==> config.mk <==
export PLATFORM = asap7
export DESIGN_NAME = mem_arbiter_flat
export DESIGN_NICKNAME = d
export VERILOG_FILES = /design/src/rtl/mem_arb_pkg.sv /design/src/rtl/mem_arbiter_if.sv /design/src/rtl/mem_arbiter_rr_pick2.sv /design/src/rtl/mem_arbiter.sv /design/src/flat_wrapper.sv
export SDC_FILE = /design/constraint.sdc
export NUM_CORES = 1
export LEC_CHECK = 0
export ABC_AREA = 1
export BUFFER_PORTS_ARGS = -buffer_cell BUFx2_ASAP7_75t_R
export CAP_MARGIN = 20
export CELL_PAD_IN_SITES_DETAIL_PLACEMENT = 1
export CELL_PAD_IN_SITES_GLOBAL_PLACEMENT = 2
export CORE_UTILIZATION = 30
export CORNER = TC
export CTS_CLUSTER_SIZE = 10
export DETAILED_ROUTE_END_ITERATION = 6
export GPL_ROUTABILITY_DRIVEN = 1
export GPL_TIMING_DRIVEN = 0
export PLACE_DENSITY = 0.81
export SYNTH_ARGS = -nofsm -noshare
export SYNTH_HDL_FRONTEND = slang
export SYNTH_SLANG_ARGS = --single-unit
==> constraint.sdc <==
# times in ps, capacitances in fF
create_clock -name clk_i -period 320 [get_ports clk_i]
set_input_delay 64 -clock clk_i [delete_from_list [all_inputs] [get_ports clk_i]]
set_output_delay 64 -clock clk_i [all_outputs]
set_load 1 [all_outputs]
==> src/rtl/mem_arb_pkg.sv <==
// Shared types for the memory-port arbiter: FSM state encoding and grant source.
package mem_arb_pkg;

  typedef logic [2:0] arb_state_t;

  localparam arb_state_t ST_IDLE    = 3'd0;
  localparam arb_state_t ST_IC_REQ  = 3'd1;
  localparam arb_state_t ST_IC_WAIT = 3'd2;
  localparam arb_state_t ST_DC_REQ  = 3'd3;
  localparam arb_state_t ST_DC_WAIT = 3'd4;

  typedef enum logic {
    GRANT_IC = 1'b0,
    GRANT_DC = 1'b1
  } grant_src_t;

endpackage

==> src/rtl/mem_arbiter_if.sv <==
// Bundle of I-cache refill, D-side access and backing-memory signals around the arbiter.
interface mem_arbiter_if #(
  parameter int ADDR_WIDTH = 32,
  parameter int DATA_WIDTH = 32
);
  localparam int STRB_WIDTH = DATA_WIDTH / 8;

  logic                  ic_req_i;
  logic [ADDR_WIDTH-1:0] ic_addr_i;
  logic                  ic_gnt_o;
  logic                  ic_rvalid_o;
  logic [DATA_WIDTH-1:0] ic_rdata_o;
  logic                  ic_done_o;
  logic                  ic_busy_o;

  logic                  dc_req_i;
  logic                  dc_we_i;
  logic [ADDR_WIDTH-1:0] dc_addr_i;
  logic [DATA_WIDTH-1:0] dc_wdata_i;
  logic [STRB_WIDTH-1:0] dc_wstrb_i;
  logic                  dc_gnt_o;
  logic                  dc_rvalid_o;
  logic [DATA_WIDTH-1:0] dc_rdata_o;
  logic                  dc_busy_o;

  logic                  mem_req_o;
  logic                  mem_we_o;
  logic [ADDR_WIDTH-1:0] mem_addr_o;
  logic [DATA_WIDTH-1:0] mem_wdata_o;
  logic [STRB_WIDTH-1:0] mem_wstrb_o;
  logic                  mem_ready_i;
  logic                  mem_rvalid_i;
  logic [DATA_WIDTH-1:0] mem_rdata_i;

  // The arbiter masters the memory port, so it takes the master view.
  modport master (
    input  ic_req_i, ic_addr_i,
    input  dc_req_i, dc_we_i, dc_addr_i, dc_wdata_i, dc_wstrb_i,
    input  mem_ready_i, mem_rvalid_i, mem_rdata_i,
    output ic_gnt_o, ic_rvalid_o, ic_rdata_o, ic_done_o, ic_busy_o,
    output dc_gnt_o, dc_rvalid_o, dc_rdata_o, dc_busy_o,
    output mem_req_o, mem_we_o, mem_addr_o, mem_wdata_o, mem_wstrb_o
  );

  modport slave (
    output ic_req_i, ic_addr_i,
    output dc_req_i, dc_we_i, dc_addr_i, dc_wdata_i, dc_wstrb_i,
    output mem_ready_i, mem_rvalid_i, mem_rdata_i,
    input  ic_gnt_o, ic_rvalid_o, ic_rdata_o, ic_done_o, ic_busy_o,
    input  dc_gnt_o, dc_rvalid_o, dc_rdata_o, dc_busy_o,
    input  mem_req_o, mem_we_o, mem_addr_o, mem_wdata_o, mem_wstrb_o
  );

endinterface

==> src/rtl/mem_arbiter_rr_pick2.sv <==
// Two-way round-robin picker: a lone requester wins, a tie goes to the side not granted last.
module rr_pick2
  import mem_arb_pkg::*;
(
  input  logic [1:0]  req,
  input  grant_src_t  last,
  output grant_src_t  pick,
  output logic        valid
);

  // req[0] is the I-cache, req[1] the D-side.
  always_comb begin
    valid = |req;
    pick  = GRANT_IC;
    if (req == 2'b11) begin
      pick = (last == GRANT_IC) ? GRANT_DC : GRANT_IC;
    end else if (req[1]) begin
      pick = GRANT_DC;
    end
  end

endmodule

==> src/rtl/mem_arbiter.sv <==
// Shares one memory port between I-cache line refills and single-word D-side accesses,
// one transaction outstanding at a time; return data is forwarded with no added latency.
module mem_arbiter
  import mem_arb_pkg::*;
#(
  parameter int ADDR_WIDTH = 32,
  parameter int DATA_WIDTH = 32,
  parameter int LINE_WORDS = 16
) (
  input  logic          clk_i,
  input  logic          reset_i,
  mem_arbiter_if.master bus
);

  localparam int STRB_WIDTH = DATA_WIDTH / 8;
  localparam int BEAT_BITS  = $clog2(LINE_WORDS);
  localparam int BYTE_BITS  = $clog2(STRB_WIDTH);
  localparam int LINE_BITS  = BEAT_BITS + BYTE_BITS;
  localparam logic [ADDR_WIDTH-1:0] LINE_MASK =
    ~((ADDR_WIDTH'(1) << LINE_BITS) - ADDR_WIDTH'(1));
  localparam logic [BEAT_BITS-1:0] LAST_BEAT = BEAT_BITS'(LINE_WORDS - 1);

  arb_state_t            state;
  logic [BEAT_BITS-1:0]  beat_cnt;
  grant_src_t            last_grant;
  logic                  ic_gnt_q;
  logic                  dc_gnt_q;
  logic [ADDR_WIDTH-1:0] line_q;
  logic [ADDR_WIDTH-1:0] dc_addr_q;
  logic [DATA_WIDTH-1:0] dc_wdata_q;
  logic [STRB_WIDTH-1:0] dc_wstrb_q;
  logic                  dc_we_q;

  grant_src_t            pick;
  logic                  pick_valid;
  logic                  ic_active;
  logic                  dc_active;
  logic [ADDR_WIDTH-1:0] ic_beat_addr;

  rr_pick2 u_pick (
    .req   ({bus.dc_req_i, bus.ic_req_i}),
    .last  (last_grant),
    .pick  (pick),
    .valid (pick_valid)
  );

  // Beat offset is OR-ed into the line base so a burst can never carry into the next line.
  assign ic_beat_addr = line_q | (ADDR_WIDTH'(beat_cnt) << BYTE_BITS);
  assign ic_active    = (state == ST_IC_REQ) || (state == ST_IC_WAIT);
  assign dc_active    = (state == ST_DC_REQ) || (state == ST_DC_WAIT);

  always_ff @(posedge clk_i) begin
    if (reset_i) begin
      state      <= ST_IDLE;
      beat_cnt   <= '0;
      last_grant <= GRANT_IC;
      ic_gnt_q   <= 1'b0;
      dc_gnt_q   <= 1'b0;
      line_q     <= '0;
      dc_addr_q  <= '0;
      dc_wdata_q <= '0;
      dc_wstrb_q <= '0;
      dc_we_q    <= 1'b0;
    end else begin
      ic_gnt_q <= 1'b0;
      dc_gnt_q <= 1'b0;
      case (state)
        ST_IDLE: begin
          if (pick_valid) begin
            last_grant <= pick;
            if (pick == GRANT_IC) begin
              state    <= ST_IC_REQ;
              ic_gnt_q <= 1'b1;
              line_q   <= bus.ic_addr_i & LINE_MASK;
              beat_cnt <= '0;
            end else begin
              state      <= ST_DC_REQ;
              dc_gnt_q   <= 1'b1;
              dc_addr_q  <= bus.dc_addr_i;
              dc_wdata_q <= bus.dc_wdata_i;
              dc_wstrb_q <= bus.dc_wstrb_i;
              dc_we_q    <= bus.dc_we_i;
            end
          end
        end
        ST_IC_REQ: begin
          if (bus.mem_ready_i) state <= ST_IC_WAIT;
        end
        ST_IC_WAIT: begin
          if (bus.mem_rvalid_i) begin
            if (beat_cnt == LAST_BEAT) begin
              beat_cnt <= '0;
              state    <= ST_IDLE;
            end else begin
              beat_cnt <= beat_cnt + 1'b1;
              state    <= ST_IC_REQ;
            end
          end
        end
        ST_DC_REQ: begin
          if (bus.mem_ready_i) state <= ST_DC_WAIT;
        end
        ST_DC_WAIT: begin
          if (bus.mem_rvalid_i) state <= ST_IDLE;
        end
        default: state <= ST_IDLE;
      endcase
    end
  end

  assign bus.ic_gnt_o    = ic_gnt_q;
  assign bus.dc_gnt_o    = dc_gnt_q;
  assign bus.ic_busy_o   = bus.ic_req_i | ic_active;
  assign bus.dc_busy_o   = bus.dc_req_i | dc_active;

  // Return path is gated purely by state so stray memory responses never reach a client.
  assign bus.ic_rvalid_o = (state == ST_IC_WAIT) && bus.mem_rvalid_i;
  assign bus.ic_done_o   = bus.ic_rvalid_o && (beat_cnt == LAST_BEAT);
  assign bus.ic_rdata_o  = bus.ic_rvalid_o ? bus.mem_rdata_i : '0;
  assign bus.dc_rvalid_o = (state == ST_DC_WAIT) && bus.mem_rvalid_i;
  assign bus.dc_rdata_o  = bus.dc_rvalid_o ? bus.mem_rdata_i : '0;

  assign bus.mem_req_o   = (state == ST_IC_REQ) || (state == ST_DC_REQ);
  assign bus.mem_we_o    = (state == ST_DC_REQ) && dc_we_q;
  assign bus.mem_addr_o  = (state == ST_IC_REQ) ? ic_beat_addr :
                           (state == ST_DC_REQ) ? dc_addr_q : '0;
  assign bus.mem_wdata_o = (state == ST_DC_REQ) ? dc_wdata_q : '0;
  assign bus.mem_wstrb_o = (state == ST_DC_REQ) ? dc_wstrb_q : '0;

endmodule
==> src/flat_wrapper.sv <==
// flat-port wrapper written by rule: the top's interface ports become plain ports
module mem_arbiter_flat import mem_arb_pkg::*;
#(
  parameter int ADDR_WIDTH = 32,
  parameter int DATA_WIDTH = 32,
  parameter int LINE_WORDS = 16
)
  (clk_i, reset_i, bus_ic_req_i, bus_ic_addr_i, bus_dc_req_i, bus_dc_we_i, bus_dc_addr_i, bus_dc_wdata_i, bus_dc_wstrb_i, bus_mem_ready_i, bus_mem_rvalid_i, bus_mem_rdata_i, bus_ic_gnt_o, bus_ic_rvalid_o, bus_ic_rdata_o, bus_ic_done_o, bus_ic_busy_o, bus_dc_gnt_o, bus_dc_rvalid_o, bus_dc_rdata_o, bus_dc_busy_o, bus_mem_req_o, bus_mem_we_o, bus_mem_addr_o, bus_mem_wdata_o, bus_mem_wstrb_o);
  mem_arbiter_if #(.ADDR_WIDTH(ADDR_WIDTH), .DATA_WIDTH(DATA_WIDTH)) bus_i ();
  input  logic clk_i;
  input  logic reset_i;
  input wire logic [$bits(bus_i.ic_req_i)-1:0] bus_ic_req_i;
  input wire logic [$bits(bus_i.ic_addr_i)-1:0] bus_ic_addr_i;
  input wire logic [$bits(bus_i.dc_req_i)-1:0] bus_dc_req_i;
  input wire logic [$bits(bus_i.dc_we_i)-1:0] bus_dc_we_i;
  input wire logic [$bits(bus_i.dc_addr_i)-1:0] bus_dc_addr_i;
  input wire logic [$bits(bus_i.dc_wdata_i)-1:0] bus_dc_wdata_i;
  input wire logic [$bits(bus_i.dc_wstrb_i)-1:0] bus_dc_wstrb_i;
  input wire logic [$bits(bus_i.mem_ready_i)-1:0] bus_mem_ready_i;
  input wire logic [$bits(bus_i.mem_rvalid_i)-1:0] bus_mem_rvalid_i;
  input wire logic [$bits(bus_i.mem_rdata_i)-1:0] bus_mem_rdata_i;
  output wire logic [$bits(bus_i.ic_gnt_o)-1:0] bus_ic_gnt_o;
  output wire logic [$bits(bus_i.ic_rvalid_o)-1:0] bus_ic_rvalid_o;
  output wire logic [$bits(bus_i.ic_rdata_o)-1:0] bus_ic_rdata_o;
  output wire logic [$bits(bus_i.ic_done_o)-1:0] bus_ic_done_o;
  output wire logic [$bits(bus_i.ic_busy_o)-1:0] bus_ic_busy_o;
  output wire logic [$bits(bus_i.dc_gnt_o)-1:0] bus_dc_gnt_o;
  output wire logic [$bits(bus_i.dc_rvalid_o)-1:0] bus_dc_rvalid_o;
  output wire logic [$bits(bus_i.dc_rdata_o)-1:0] bus_dc_rdata_o;
  output wire logic [$bits(bus_i.dc_busy_o)-1:0] bus_dc_busy_o;
  output wire logic [$bits(bus_i.mem_req_o)-1:0] bus_mem_req_o;
  output wire logic [$bits(bus_i.mem_we_o)-1:0] bus_mem_we_o;
  output wire logic [$bits(bus_i.mem_addr_o)-1:0] bus_mem_addr_o;
  output wire logic [$bits(bus_i.mem_wdata_o)-1:0] bus_mem_wdata_o;
  output wire logic [$bits(bus_i.mem_wstrb_o)-1:0] bus_mem_wstrb_o;
  assign bus_i.ic_req_i = bus_ic_req_i;
  assign bus_i.ic_addr_i = bus_ic_addr_i;
  assign bus_i.dc_req_i = bus_dc_req_i;
  assign bus_i.dc_we_i = bus_dc_we_i;
  assign bus_i.dc_addr_i = bus_dc_addr_i;
  assign bus_i.dc_wdata_i = bus_dc_wdata_i;
  assign bus_i.dc_wstrb_i = bus_dc_wstrb_i;
  assign bus_i.mem_ready_i = bus_mem_ready_i;
  assign bus_i.mem_rvalid_i = bus_mem_rvalid_i;
  assign bus_i.mem_rdata_i = bus_mem_rdata_i;
  assign bus_ic_gnt_o = bus_i.ic_gnt_o;
  assign bus_ic_rvalid_o = bus_i.ic_rvalid_o;
  assign bus_ic_rdata_o = bus_i.ic_rdata_o;
  assign bus_ic_done_o = bus_i.ic_done_o;
  assign bus_ic_busy_o = bus_i.ic_busy_o;
  assign bus_dc_gnt_o = bus_i.dc_gnt_o;
  assign bus_dc_rvalid_o = bus_i.dc_rvalid_o;
  assign bus_dc_rdata_o = bus_i.dc_rdata_o;
  assign bus_dc_busy_o = bus_i.dc_busy_o;
  assign bus_mem_req_o = bus_i.mem_req_o;
  assign bus_mem_we_o = bus_i.mem_we_o;
  assign bus_mem_addr_o = bus_i.mem_addr_o;
  assign bus_mem_wdata_o = bus_i.mem_wdata_o;
  assign bus_mem_wstrb_o = bus_i.mem_wstrb_o;
  mem_arbiter #(.ADDR_WIDTH(ADDR_WIDTH), .DATA_WIDTH(DATA_WIDTH), .LINE_WORDS(LINE_WORDS)) u_core (.clk_i(clk_i), .reset_i(reset_i), .bus(bus_i));
endmodule
==> flow_summary.toml, run 1 <==
[outcome]
outcome = "finished, violations left"
violations = "negative setup slack"

[cts]
cts_tree = "done"
path_clk_slew_ps = 35
cts-hold-fix-buffers = 0
cts_root_buf = "BUFx4"
cts_made_buffers = 9
insertion_delay_ps = 68
htree_levels = 3
cts_buffer_depth = 2
cts.sinks = 105

[final_layout]
drive_gt1_share_pct = 56.77
syn2layout_area_growth_pct = 46.00
seq_area_um2 = 30.63
nNetsFinal = 1027
antennaDiodeCount = 0
multi_input_area_um2 = 43.73
fin_util_pct = 44.86
fillers = 1655

[yosys]
syn_area_per_cell_um2 = 0.1391
syn-num-nets = 709
yosysMostFrequentCell = "DFFHQNx1"
synth_flop_cell = "DFFHQNx1"
synth_top_area_cell = "DFFHQNx1"
synth_cell_types = 26
synth-async-reset-ratio_pct = 0
synth.cell_area_um2 = 79.30
ys_top_cells_by_count = "DFFHQNx1, AOI21x1, OA21x2"
synth_top_area_share_pct = 38.61
syn-instance-count = 570
ys_seq_elements = 105
netlist_top_cells_area = "DFFHQNx1, AOI21x1, OA21x2, AND3x1, OAI22x1"
ys_seq_area_share_pct = 38.61
yosys_warnings = 1

[drt]
wl_per_cell_um = 2.409
drt_first_iter_violations = 81
drtPass1Iterations = 3
via_per_inst = 6.572
vias = 6644
ant_nets = 0
drc = 0
wirelength_um = 2435

[power]
leakagePower_nw = 125.3
power_switching_mw = 0.8077
vdd_drop_max_mv = 5.605
p_seq_share_pct = 37.1
internal_power_mw = 1.292
p_sw_share_pct = 38.46
p_comb_share_pct = 50.7
power.share.clock_pct = 12.1
p_per_area_nw_per_um2 = 18140

[die]
coreArea_um2 = 258.1
io_pins = 280
start_util_pct = 30.73
rows = 59
dieArea_um2 = 333.4
fp.dieW_um = 18.26
die_h_um = 18.26

[setup_path]
reg2reg_to = "u_core.dc_addr_q[4]$_SDFFE_PP0P_"
crit_path_cell_trace = "INVx2 > AND3x1 > BUFx6f > BUFx6f > AND3x1 > BUFx3"
crit_cells = 6
worst-r2r-cell-count = 7
crit_path_max_incr_delay_ps = 81
cp_slowest_cell = "DFFHQNx2"
r2r_slack_ps = 38
critical-path-top-delay-family = "buffers and inverters"
end_kind = "output port"
worstReg2RegStart = "u_core.state[2]$_SDFFE_PP0P_"
critPathKind = "reg -> out"
worst-path-buf-inv = 4
crit_arrival_ps = 291
cp.required_ps = 256
start_kind = "flip-flop"
cp_max_fo = 8

[timing]
skew_ps = 5.175
min_period_ps = 355.2
hold_viol = 0
period_share_pct = 111.0
whs_ps = 9.742
rsz0062_at_grt = "true"
setup_violations = 132
max_freq_mhz = 2815
fin_tns_setup_ps = -3671
fin_ws_ps = -35.19
slew_headroom_pct = 78.66
worst_pin_slew_ps = 68.30
slew_violations = 0

[min_path]
min_to = "u_core.line_q[14]$_SDFFE_PP0P_"
hp-class = "in -> reg"
min_from = "bus_ic_addr_i[14]"
hold_depth = 3

[job]
cap_violations = 0

[global_routing]
grt_overflow = 0
grt_pass1_vias = 6664
grt_max_degree = 19
grtUsageTotal_pct = 8.684
grt_pass1_wl_um = 3682

[place]
finalWeightedCongestion = 0.5385
dpl_worst_slack_ps = -8.571
dp_hpwl_um = 1893
portBuffers = 272
-- metrics by stage --
| stage | power (mW) | cells | instance area, um2 |
|---|---|---|---|
| after floorplan | 1.456 | 570 | 79.30 |
| after global placement | 1.641 | 960 | 102.6 |
| after detailed placement | 1.648 | 960 | 102.6 |
| after CTS | 2.094 | 1008 | 115.0 |
| after global routing | 2.175 | 1011 | 115.8 |
| final | 2.100 | 1011 | 115.8 |
-- placed cells by master, fill, tap and decap left out, types with 12 or more instances in the layout --
cell	n
BUFx3	158
OAI21x1	31
AOI21x1	104
OA21x2	69
NOR2x1	16
DFFHQNx1	104
BUFx12f	17
OAI22x1	30
BUFx4	12
NOR2x2	38
INVx1	13
BUFx6f	33
AND3x1	67
BUFx2	149
-- cell type report --
class,count,share of cell area [%]
Multi-Input combinational cell,388,37.77
Tap cell,118,2.972
Buffer,58,7.039
Sequential cell,105,26.46
Clock inverter,4,0.4030
Inverter,19,0.8563
Clock buffer,12,1.448
Timing Repair Buffer,307,23.06
-- layer usage --
metal	up-vias	track usage, %	wire, um
M1	2618	-	-
M5	0	4.831	223
M6	0	0	0
M2	3459	19.14	977
M3	365	15.33	1038
M7	-	0	0
M4	202	3.746	196
-- worst register-to-register path, delay by kind of cell (launching register included) --
family,cells,stage delay [ps]
buffers and inverters,3,90
flip-flops,1,81
AND/OR/NAND/NOR,3,73
AO/OA/AOI/OAI,1,28
-- worst max path at each step --
stage | end | startpoint | slack (ps)
final | bus_dc_rdata_o[19] | u_core.state[2]$_SDFFE_PP0P_ | -35
after global routing | bus_mem_wdata_o[16] | u_core.state[2]$_SDFFE_PP0P_ | -49
after CTS | bus_mem_addr_o[30] | u_core.state[2]$_SDFFE_PP0P_ | -37
after detailed placement | bus_mem_wdata_o[27] | u_core.state[2]$_SDFFE_PP0P_ | -9
after global placement | bus_mem_wdata_o[25] | u_core.state[2]$_SDFFE_PP0P_ | -8
after floorplan | bus_mem_addr_o[0] | u_core.state[2]$_SDFFE_PP0P_ | 41
-- power groups by stage --
| stage | Clock [mW] | Sequential [mW] | Combinational, mW |
|---|---|---|---|
| after floorplan | 0 | 0.774 | 0.682 |
| after global placement | 0 | 0.785 | 0.856 |
| after detailed placement | 0 | 0.787 | 0.861 |
| after CTS | 0.259 | 0.779 | 1.06 |
| after global routing | 0.269 | 0.791 | 1.11 |
| final | 0.254 | 0.780 | 1.07 |
-- flip-flops by register name, indices dropped and copies added (netlist names) --
name and cells:
u_core.beat_cnt 4, u_core.bus.dc_gnt_o 1, u_core.bus.ic_gnt_o 1, u_core.dc_addr_q 32
u_core.dc_wdata_q 32, u_core.dc_we_q 1, u_core.dc_wstrb_q 4, u_core.last_grant 1
u_core.line_q 26, u_core.state 3
-- kinds of logic (layout without fill, tap and decap cells) --
family / count (synthesis) / count (layout) / synth area share (%)
flip-flops: 105 / 105 / 38.61
buffers and inverters: 78 / 400 / 9.009
AO/OA/AOI/OAI: 240 / 240 / 34.91
XOR/XNOR: 1 / 1 / 0.2022
AND/OR/NAND/NOR: 146 / 147 / 17.26
-- what timing repair did --
action | in CTS | in global routing
pin swaps | 9 | 3
cloned | 11 | 2
gates resized for setup | 242 | 27
setup buffers | 21 | 3
endpoints found under the setup margin | 138 | 138
(Power assumes the default switching activity.)
==> run 2: changes to the inputs <==
ABC_AREA = unset   (was 1)
CORE_UTILIZATION = 28   (was 30)
GPL_ROUTABILITY_DRIVEN = unset   (was 1)
PLACE_DENSITY = 0.79   (was 0.81)
==> run 2 against run 1 <==
Critical path depth unchanged. Critical endpoint is now bus_dc_rdata_o[28]. The run still ends with negative setup slack unresolved. Final cell count up 4.2%. Combinational power down 15%. Clock skew up 1.9 ps.
==> flow_summary.toml, run 2 <==
[yosys]
synth-async-reset-ratio_pct = 0
synth_top_area_share_pct = 39.99
ys_top_cells_by_count = "OA211x2, DFFHQNx1, NAND2x1"
ys_seq_area_share_pct = 39.99
yosysMostFrequentCell = "OA211x2"
ys_seq_elements = 105
netlist_top_cells_area = "DFFHQNx1, OA211x2, NAND2x1, AND2x2, NOR2x1"
synth_top_area_cell = "DFFHQNx1"
syn-instance-count = 610
syn-num-nets = 749
synth_cell_types = 22
syn_area_per_cell_um2 = 0.1255
synth_flop_cell = "DFFHQNx1"
yosys_warnings = 1
synth.cell_area_um2 = 76.56

[job]
cap_violations = 0

[cts]
cts-hold-fix-buffers = 0
cts_tree = "done"
path_clk_slew_ps = 34
htree_levels = 3
cts.sinks = 105
cts_made_buffers = 9
insertion_delay_ps = 71
cts_buffer_depth = 2
cts_root_buf = "BUFx4"

[die]
die_h_um = 18.54
fp.dieW_um = 18.54
coreArea_um2 = 266.8
dieArea_um2 = 343.5
rows = 60
start_util_pct = 28.69
io_pins = 280

[global_routing]
grt_pass1_wl_um = 3827
grtUsageTotal_pct = 8.932
grt_pass1_vias = 6894
grt_max_degree = 21
grt_overflow = 0

[drt]
wirelength_um = 2732
drc = 0
wl_m2_um = 1063
drt_first_iter_violations = 122
ant_nets = 0
drtPass1Iterations = 4
wl_m4_um = 363
wl_per_cell_um = 2.594
dr_wl_m3_um = 1186
vias = 6978
via_per_inst = 6.627

[setup_path]
cp_max_fo = 8
end_kind = "output port"
critPathKind = "reg -> out"
crit_arrival_ps = 285
start_kind = "flip-flop"
cp.required_ps = 256

[final_layout]
nNetsFinal = 1067
layout_common_cells = "BUFx2, OA211x2, DFFHQNx1"
syn2layout_area_growth_pct = 53.82
largestRegisters = "u_core.dc_addr_q x32, u_core.dc_wdata_q x32, u_core.line_q x26"
antennaDiodeCount = 0
fin_util_pct = 44.14
instances_no_fill = 1053
drive_gt1_share_pct = 63.24
fin_area_um2 = 117.8
layout_commonest_cell = "BUFx2"

[timing]
worst_pin_slew_ps = 73.36
fin_ws_ps = -28.92
hold_viol = 0
rsz0062_at_grt = "true"
slew_headroom_pct = 77.07
whs_ps = 8.570
skew_ps = 7.050
setup_violations = 138
min_period_ps = 348.9
slew_violations = 0
fin_tns_setup_ps = -3133
period_share_pct = 109.0
max_freq_mhz = 2866

[power]
power_switching_mw = 0.6399
p_sw_share_pct = 35.74
leakagePower_nw = 139.0
p_comb_share_pct = 50.9
p_per_area_nw_per_um2 = 15200
internal_power_mw = 1.150
p_seq_share_pct = 35.6
fin_total_pwr_mw = 1.790
vdd_drop_max_mv = 4.007
power.share.clock_pct = 13.5

[min_path]
hp-class = "in -> reg"

[outcome]
violations = "negative setup slack"
outcome = "finished, violations left"

[place]
portBuffers = 273
dp_hpwl_um = 1920
finalWeightedCongestion = 0.5563
placed_area_um2 = 99.96
dp.cells = 1003
dpl_worst_slack_ps = -22.49
-- run 2: layout make-up --
| type | instances | area (um2) |
|---|---|---|
| fill | 1694 | 149.1 |
| multi-input combinational | 409 | 43.64 |
| sequential | 105 | 30.62 |
| timing repair buffer | 309 | 29.58 |
| buffer | 54 | 6.109 |
| tap | 120 | 3.499 |
| inverter | 40 | 1.808 |
| clock inverter | 6 | 1.385 |
| clock buffer | 10 | 1.123 |
-- run 2: what timing repair did --
action	in CTS	in global routing
setup buffers	18	7
cloned	6	5
setup endpoints to repair	139	201
pin swaps	8	16
resized for setup	200	148
-- run 2: path summary, 6_finish.rpt --
kind,from,endpoint,slack [ps],cells after the start
worst max-delay path,u_core.state[1]$_SDFFE_PP0P_,bus_dc_rdata_o[28],-29,6
worst min register to register,u_core.dc_addr_q[8]$_SDFFE_PP0P_,u_core.dc_addr_q[8]$_SDFFE_PP0P_,75,2
worst max register to register,u_core.state[2]$_SDFFE_PP0P_,u_core.dc_addr_q[25]$_SDFFE_PP0P_,10,9
worst min-delay path,reset_i,u_core.state[1]$_SDFFE_PP0P_,9,2
-- run 2: kinds of logic after synthesis --
family / after synthesis / share of synthesized area [%]
compound gates: 165 / 24.30
buf+inv: 96 / 7.675
flops: 105 / 39.99
simple gates: 244 / 28.03
-- run 2: metal layers --
layer  part of all wire [%]  GRT usage (%)  vias up
M7                        0              0        -
M6                        0              0        0
M5                      4.4          2.782        0
M4                       13          5.729      105
M3                       43          16.23      454
M2                       39          19.39     3714
M1                        -              -     2705
-- run 2: critical path, stage by stage, from the launching register on --
cell and delay, ps:
DFFHQNx1 64, BUFx3 29, AND2x4 23, AND3x4 36, BUFx6f 25, AND2x2 21
BUFx3 17
-- run 2: power by group through the flow --
stage | Combinational [mW] | Sequential (mW) | Clock (mW)
3_3_place_gp | 0.704 | 0.660 | 0
5_1_grt | 0.960 | 0.644 | 0.255
4_1_cts | 0.836 | 0.638 | 0.246
3_5_place_dp | 0.706 | 0.661 | 0
6_report | 0.911 | 0.638 | 0.241
2_1_floorplan | 0.530 | 0.655 | 0
==> run 3: changes to the inputs <==
CORE_UTILIZATION = 29   (was 28)
PLACE_DENSITY = 0.8   (was 0.79)
SYNTH_HIERARCHICAL = 1   (was unset)
SYNTH_MINIMUM_KEEP_SIZE = 0   (was unset)
==> run 3 against run 2 <==
The flow still finishes with violations (negative setup slack). Final area decreased by 3.5%. Combinational power fell by 3.6%. Flip-flop and latch count did not move. Synthesized cell count decreased by 5.4%. Sequential power is 2% lower. Clock power increased by 7%. Clock-buffer cell count rose by 1. Clock skew fell by 2.8 ps. Sequential share of layout area increased by 0.93 points. Worst hold slack improved by 0.20 ps. Setup slack improved by 2.5 ps. Die area decreased by 2.6%. Critical path type unchanged. Largest cell class unchanged.
==> flow_summary.toml, run 3 <==
[setup_path]
critPathKind = "reg -> out"
end_kind = "output port"
cp_slowest_cell = "DFFHQNx1"
start_kind = "flip-flop"
critPathMostFrequentCell = "BUFx6f"
cp.required_ps = 256
cp_max_fo = 7
crit_path_max_incr_delay_ps = 59
crit_path_cell_trace = "BUFx6f > NAND2x2 > OR3x2 > INVx4 > BUFx6f > AND2x4 > BUFx6f"
worst-r2r-cell-count = 9
crit_arrival_ps = 282

[drt]
drc = 0
ant_nets = 0
wl_per_cell_um = 2.381
wirelength_um = 2395
drtPass1Iterations = 4
drt_first_iter_violations = 93
via_per_inst = 6.412
dr_wl_m3_um = 1061
wl_m2_um = 905
wl_m4_um = 226
vias = 6450

[yosys]
ys_top_cells_by_count = "DFFHQNx1, OA211x2, NAND2x1"
ys_seq_elements = 105
syn-instance-count = 577
yosysMostFrequentCell = "DFFHQNx1"
synth_flop_cell = "DFFHQNx1"
synth.cell_area_um2 = 76.98
syn-num-nets = 716
ys_seq_area_share_pct = 39.77
synth_top_area_cell = "DFFHQNx1"
synth_cell_types = 31
synth-async-reset-ratio_pct = 0
syn_area_per_cell_um2 = 0.1334
yosys_warnings = 34
synth_top_area_share_pct = 39.77
netlist_top_cells_area = "DFFHQNx1, OA211x2, NAND2x1, AND2x2, NOR2x1"

[outcome]
violations = "negative setup slack"
outcome = "finished, violations left"

[min_path]
hold_depth = 2
hp-class = "in -> reg"

[final_layout]
fillers = 1693
nNetsFinal = 1020
antennaDiodeCount = 0
fin_area_um2 = 113.7
instances_no_fill = 1006
largestRegisters = "u_core/dc_addr_q x32, u_core/dc_wdata_q x32, u_core/line_q x26"
fin_util_pct = 43.18
syn2layout_area_growth_pct = 47.69
layout_common_cells = "BUFx2, DFFHQNx1, OA211x2"
drive_gt1_share_pct = 64.79
layout_commonest_cell = "BUFx2"

[global_routing]
grt_pass1_wl_um = 3577
grt_max_degree = 20
grtUsageTotal_pct = 8.440
grt_pass1_vias = 6494
grt_overflow = 0

[timing]
max_freq_mhz = 2887
skew_ps = 4.296
slew_violations = 0
min_period_ps = 346.4
worst_pin_slew_ps = 67.10
rsz0062_at_grt = "true"
whs_ps = 8.774
slew_headroom_pct = 79.03
hold_viol = 0
fin_ws_ps = -26.38
period_share_pct = 108.2
fin_tns_setup_ps = -2751
setup_violations = 138

[die]
coreArea_um2 = 263.3
die_h_um = 18.29
io_pins = 280
rows = 60
fp.dieW_um = 18.29
dieArea_um2 = 334.6
start_util_pct = 29.24

[cts]
cts.sinks = 105
cts-hold-fix-buffers = 0
htree_levels = 3
cts_made_buffers = 9
insertion_delay_ps = 68
path_clk_slew_ps = 36
cts_tree = "done"
cts_root_buf = "BUFx4"
cts_buffer_depth = 2

[place]
dp_hpwl_um = 1795
dpl_worst_slack_ps = -7.953
dp.cells = 969
finalWeightedCongestion = 0.5379
portBuffers = 272
placed_area_um2 = 100.3

[power]
p_sw_share_pct = 34.35
p_per_area_nw_per_um2 = 15480
power.share.clock_pct = 14.7
leakagePower_nw = 133.4
internal_power_mw = 1.155
p_comb_share_pct = 49.9
vdd_drop_max_mv = 5.176
p_seq_share_pct = 35.4
fin_total_pwr_mw = 1.760
power_switching_mw = 0.6045

[job]
cap_violations = 0
run 3: power by group through the flow:
stage,clock [mW],combinational (mW),sequential [mW]
floorplan,0,0.557,0.636
global placement,0,0.725,0.641
detailed placement,0,0.725,0.642
CTS,0.263,0.838,0.624
global route,0.274,0.921,0.630
finish,0.258,0.878,0.624
run 3: area by class of cell:
type,instances,area [um2],area share [%]
Inverter,43,2.056,1.808
Sequential cell,105,30.62,26.93
Buffer,51,7.246,6.373
Multi-Input combinational cell,377,41.42,36.43
Clock buffer,11,1.560,1.372
Timing Repair Buffer,294,26.68,23.47
Tap cell,120,3.499,3.078
Clock inverter,5,0.6124,0.5386
run 3: worst paths after layout:
kind,start,endpoint,slack [ps]
worst min-delay path,bus_ic_addr_i[13],u_core/line_q[13]$_SDFFE_PP0P_,9
worst max register to register,u_core/state[2]$_SDFFE_PP0P_,u_core/dc_addr_q[26]$_SDFFE_PP0P_,25
worst max-delay path,u_core/state[0]$_SDFFE_PP0P_,bus_ic_rdata_o[19],-26
worst min register to register,u_core/line_q[16]$_SDFFE_PP0P_,u_core/line_q[16]$_SDFFE_PP0P_,62
run 3: layer usage:
metal  share of wire [%]  track usage [%]  vias up
M2                    38            17.56     3335
M4                   9.4            4.346      174
M6                     0                0        0
M3                    44            15.20      384
M1                     -                -     2557
M7                     0                0        -
M5                   8.4            4.788        0
run 3: critical path, delay by kind of cell (launching register included):
kind | cells | cell delay [ps]
buffers and inverters | 4 | 81
AND/OR/NAND/NOR | 3 | 69
flip-flops | 1 | 59
run 3: logic make-up after synthesis:
family                 after synthesis  share of synthesized area (%)
AO/OA/AOI/OAI                      147                          23.31
AND/OR/NAND/NOR                    229                          26.44
XOR/XNOR                             1                         0.2083
buffers and inverters               95                          10.27
flip-flops                         105                          39.77
run 3: timing repair:
action                                  4_1_cts  5_1_grt
gates cloned                                  7        1
setup buffers                                 8        6
gates resized for setup                     240       57
pin swaps                                     9       31
endpoints found under the setup margin      138      138
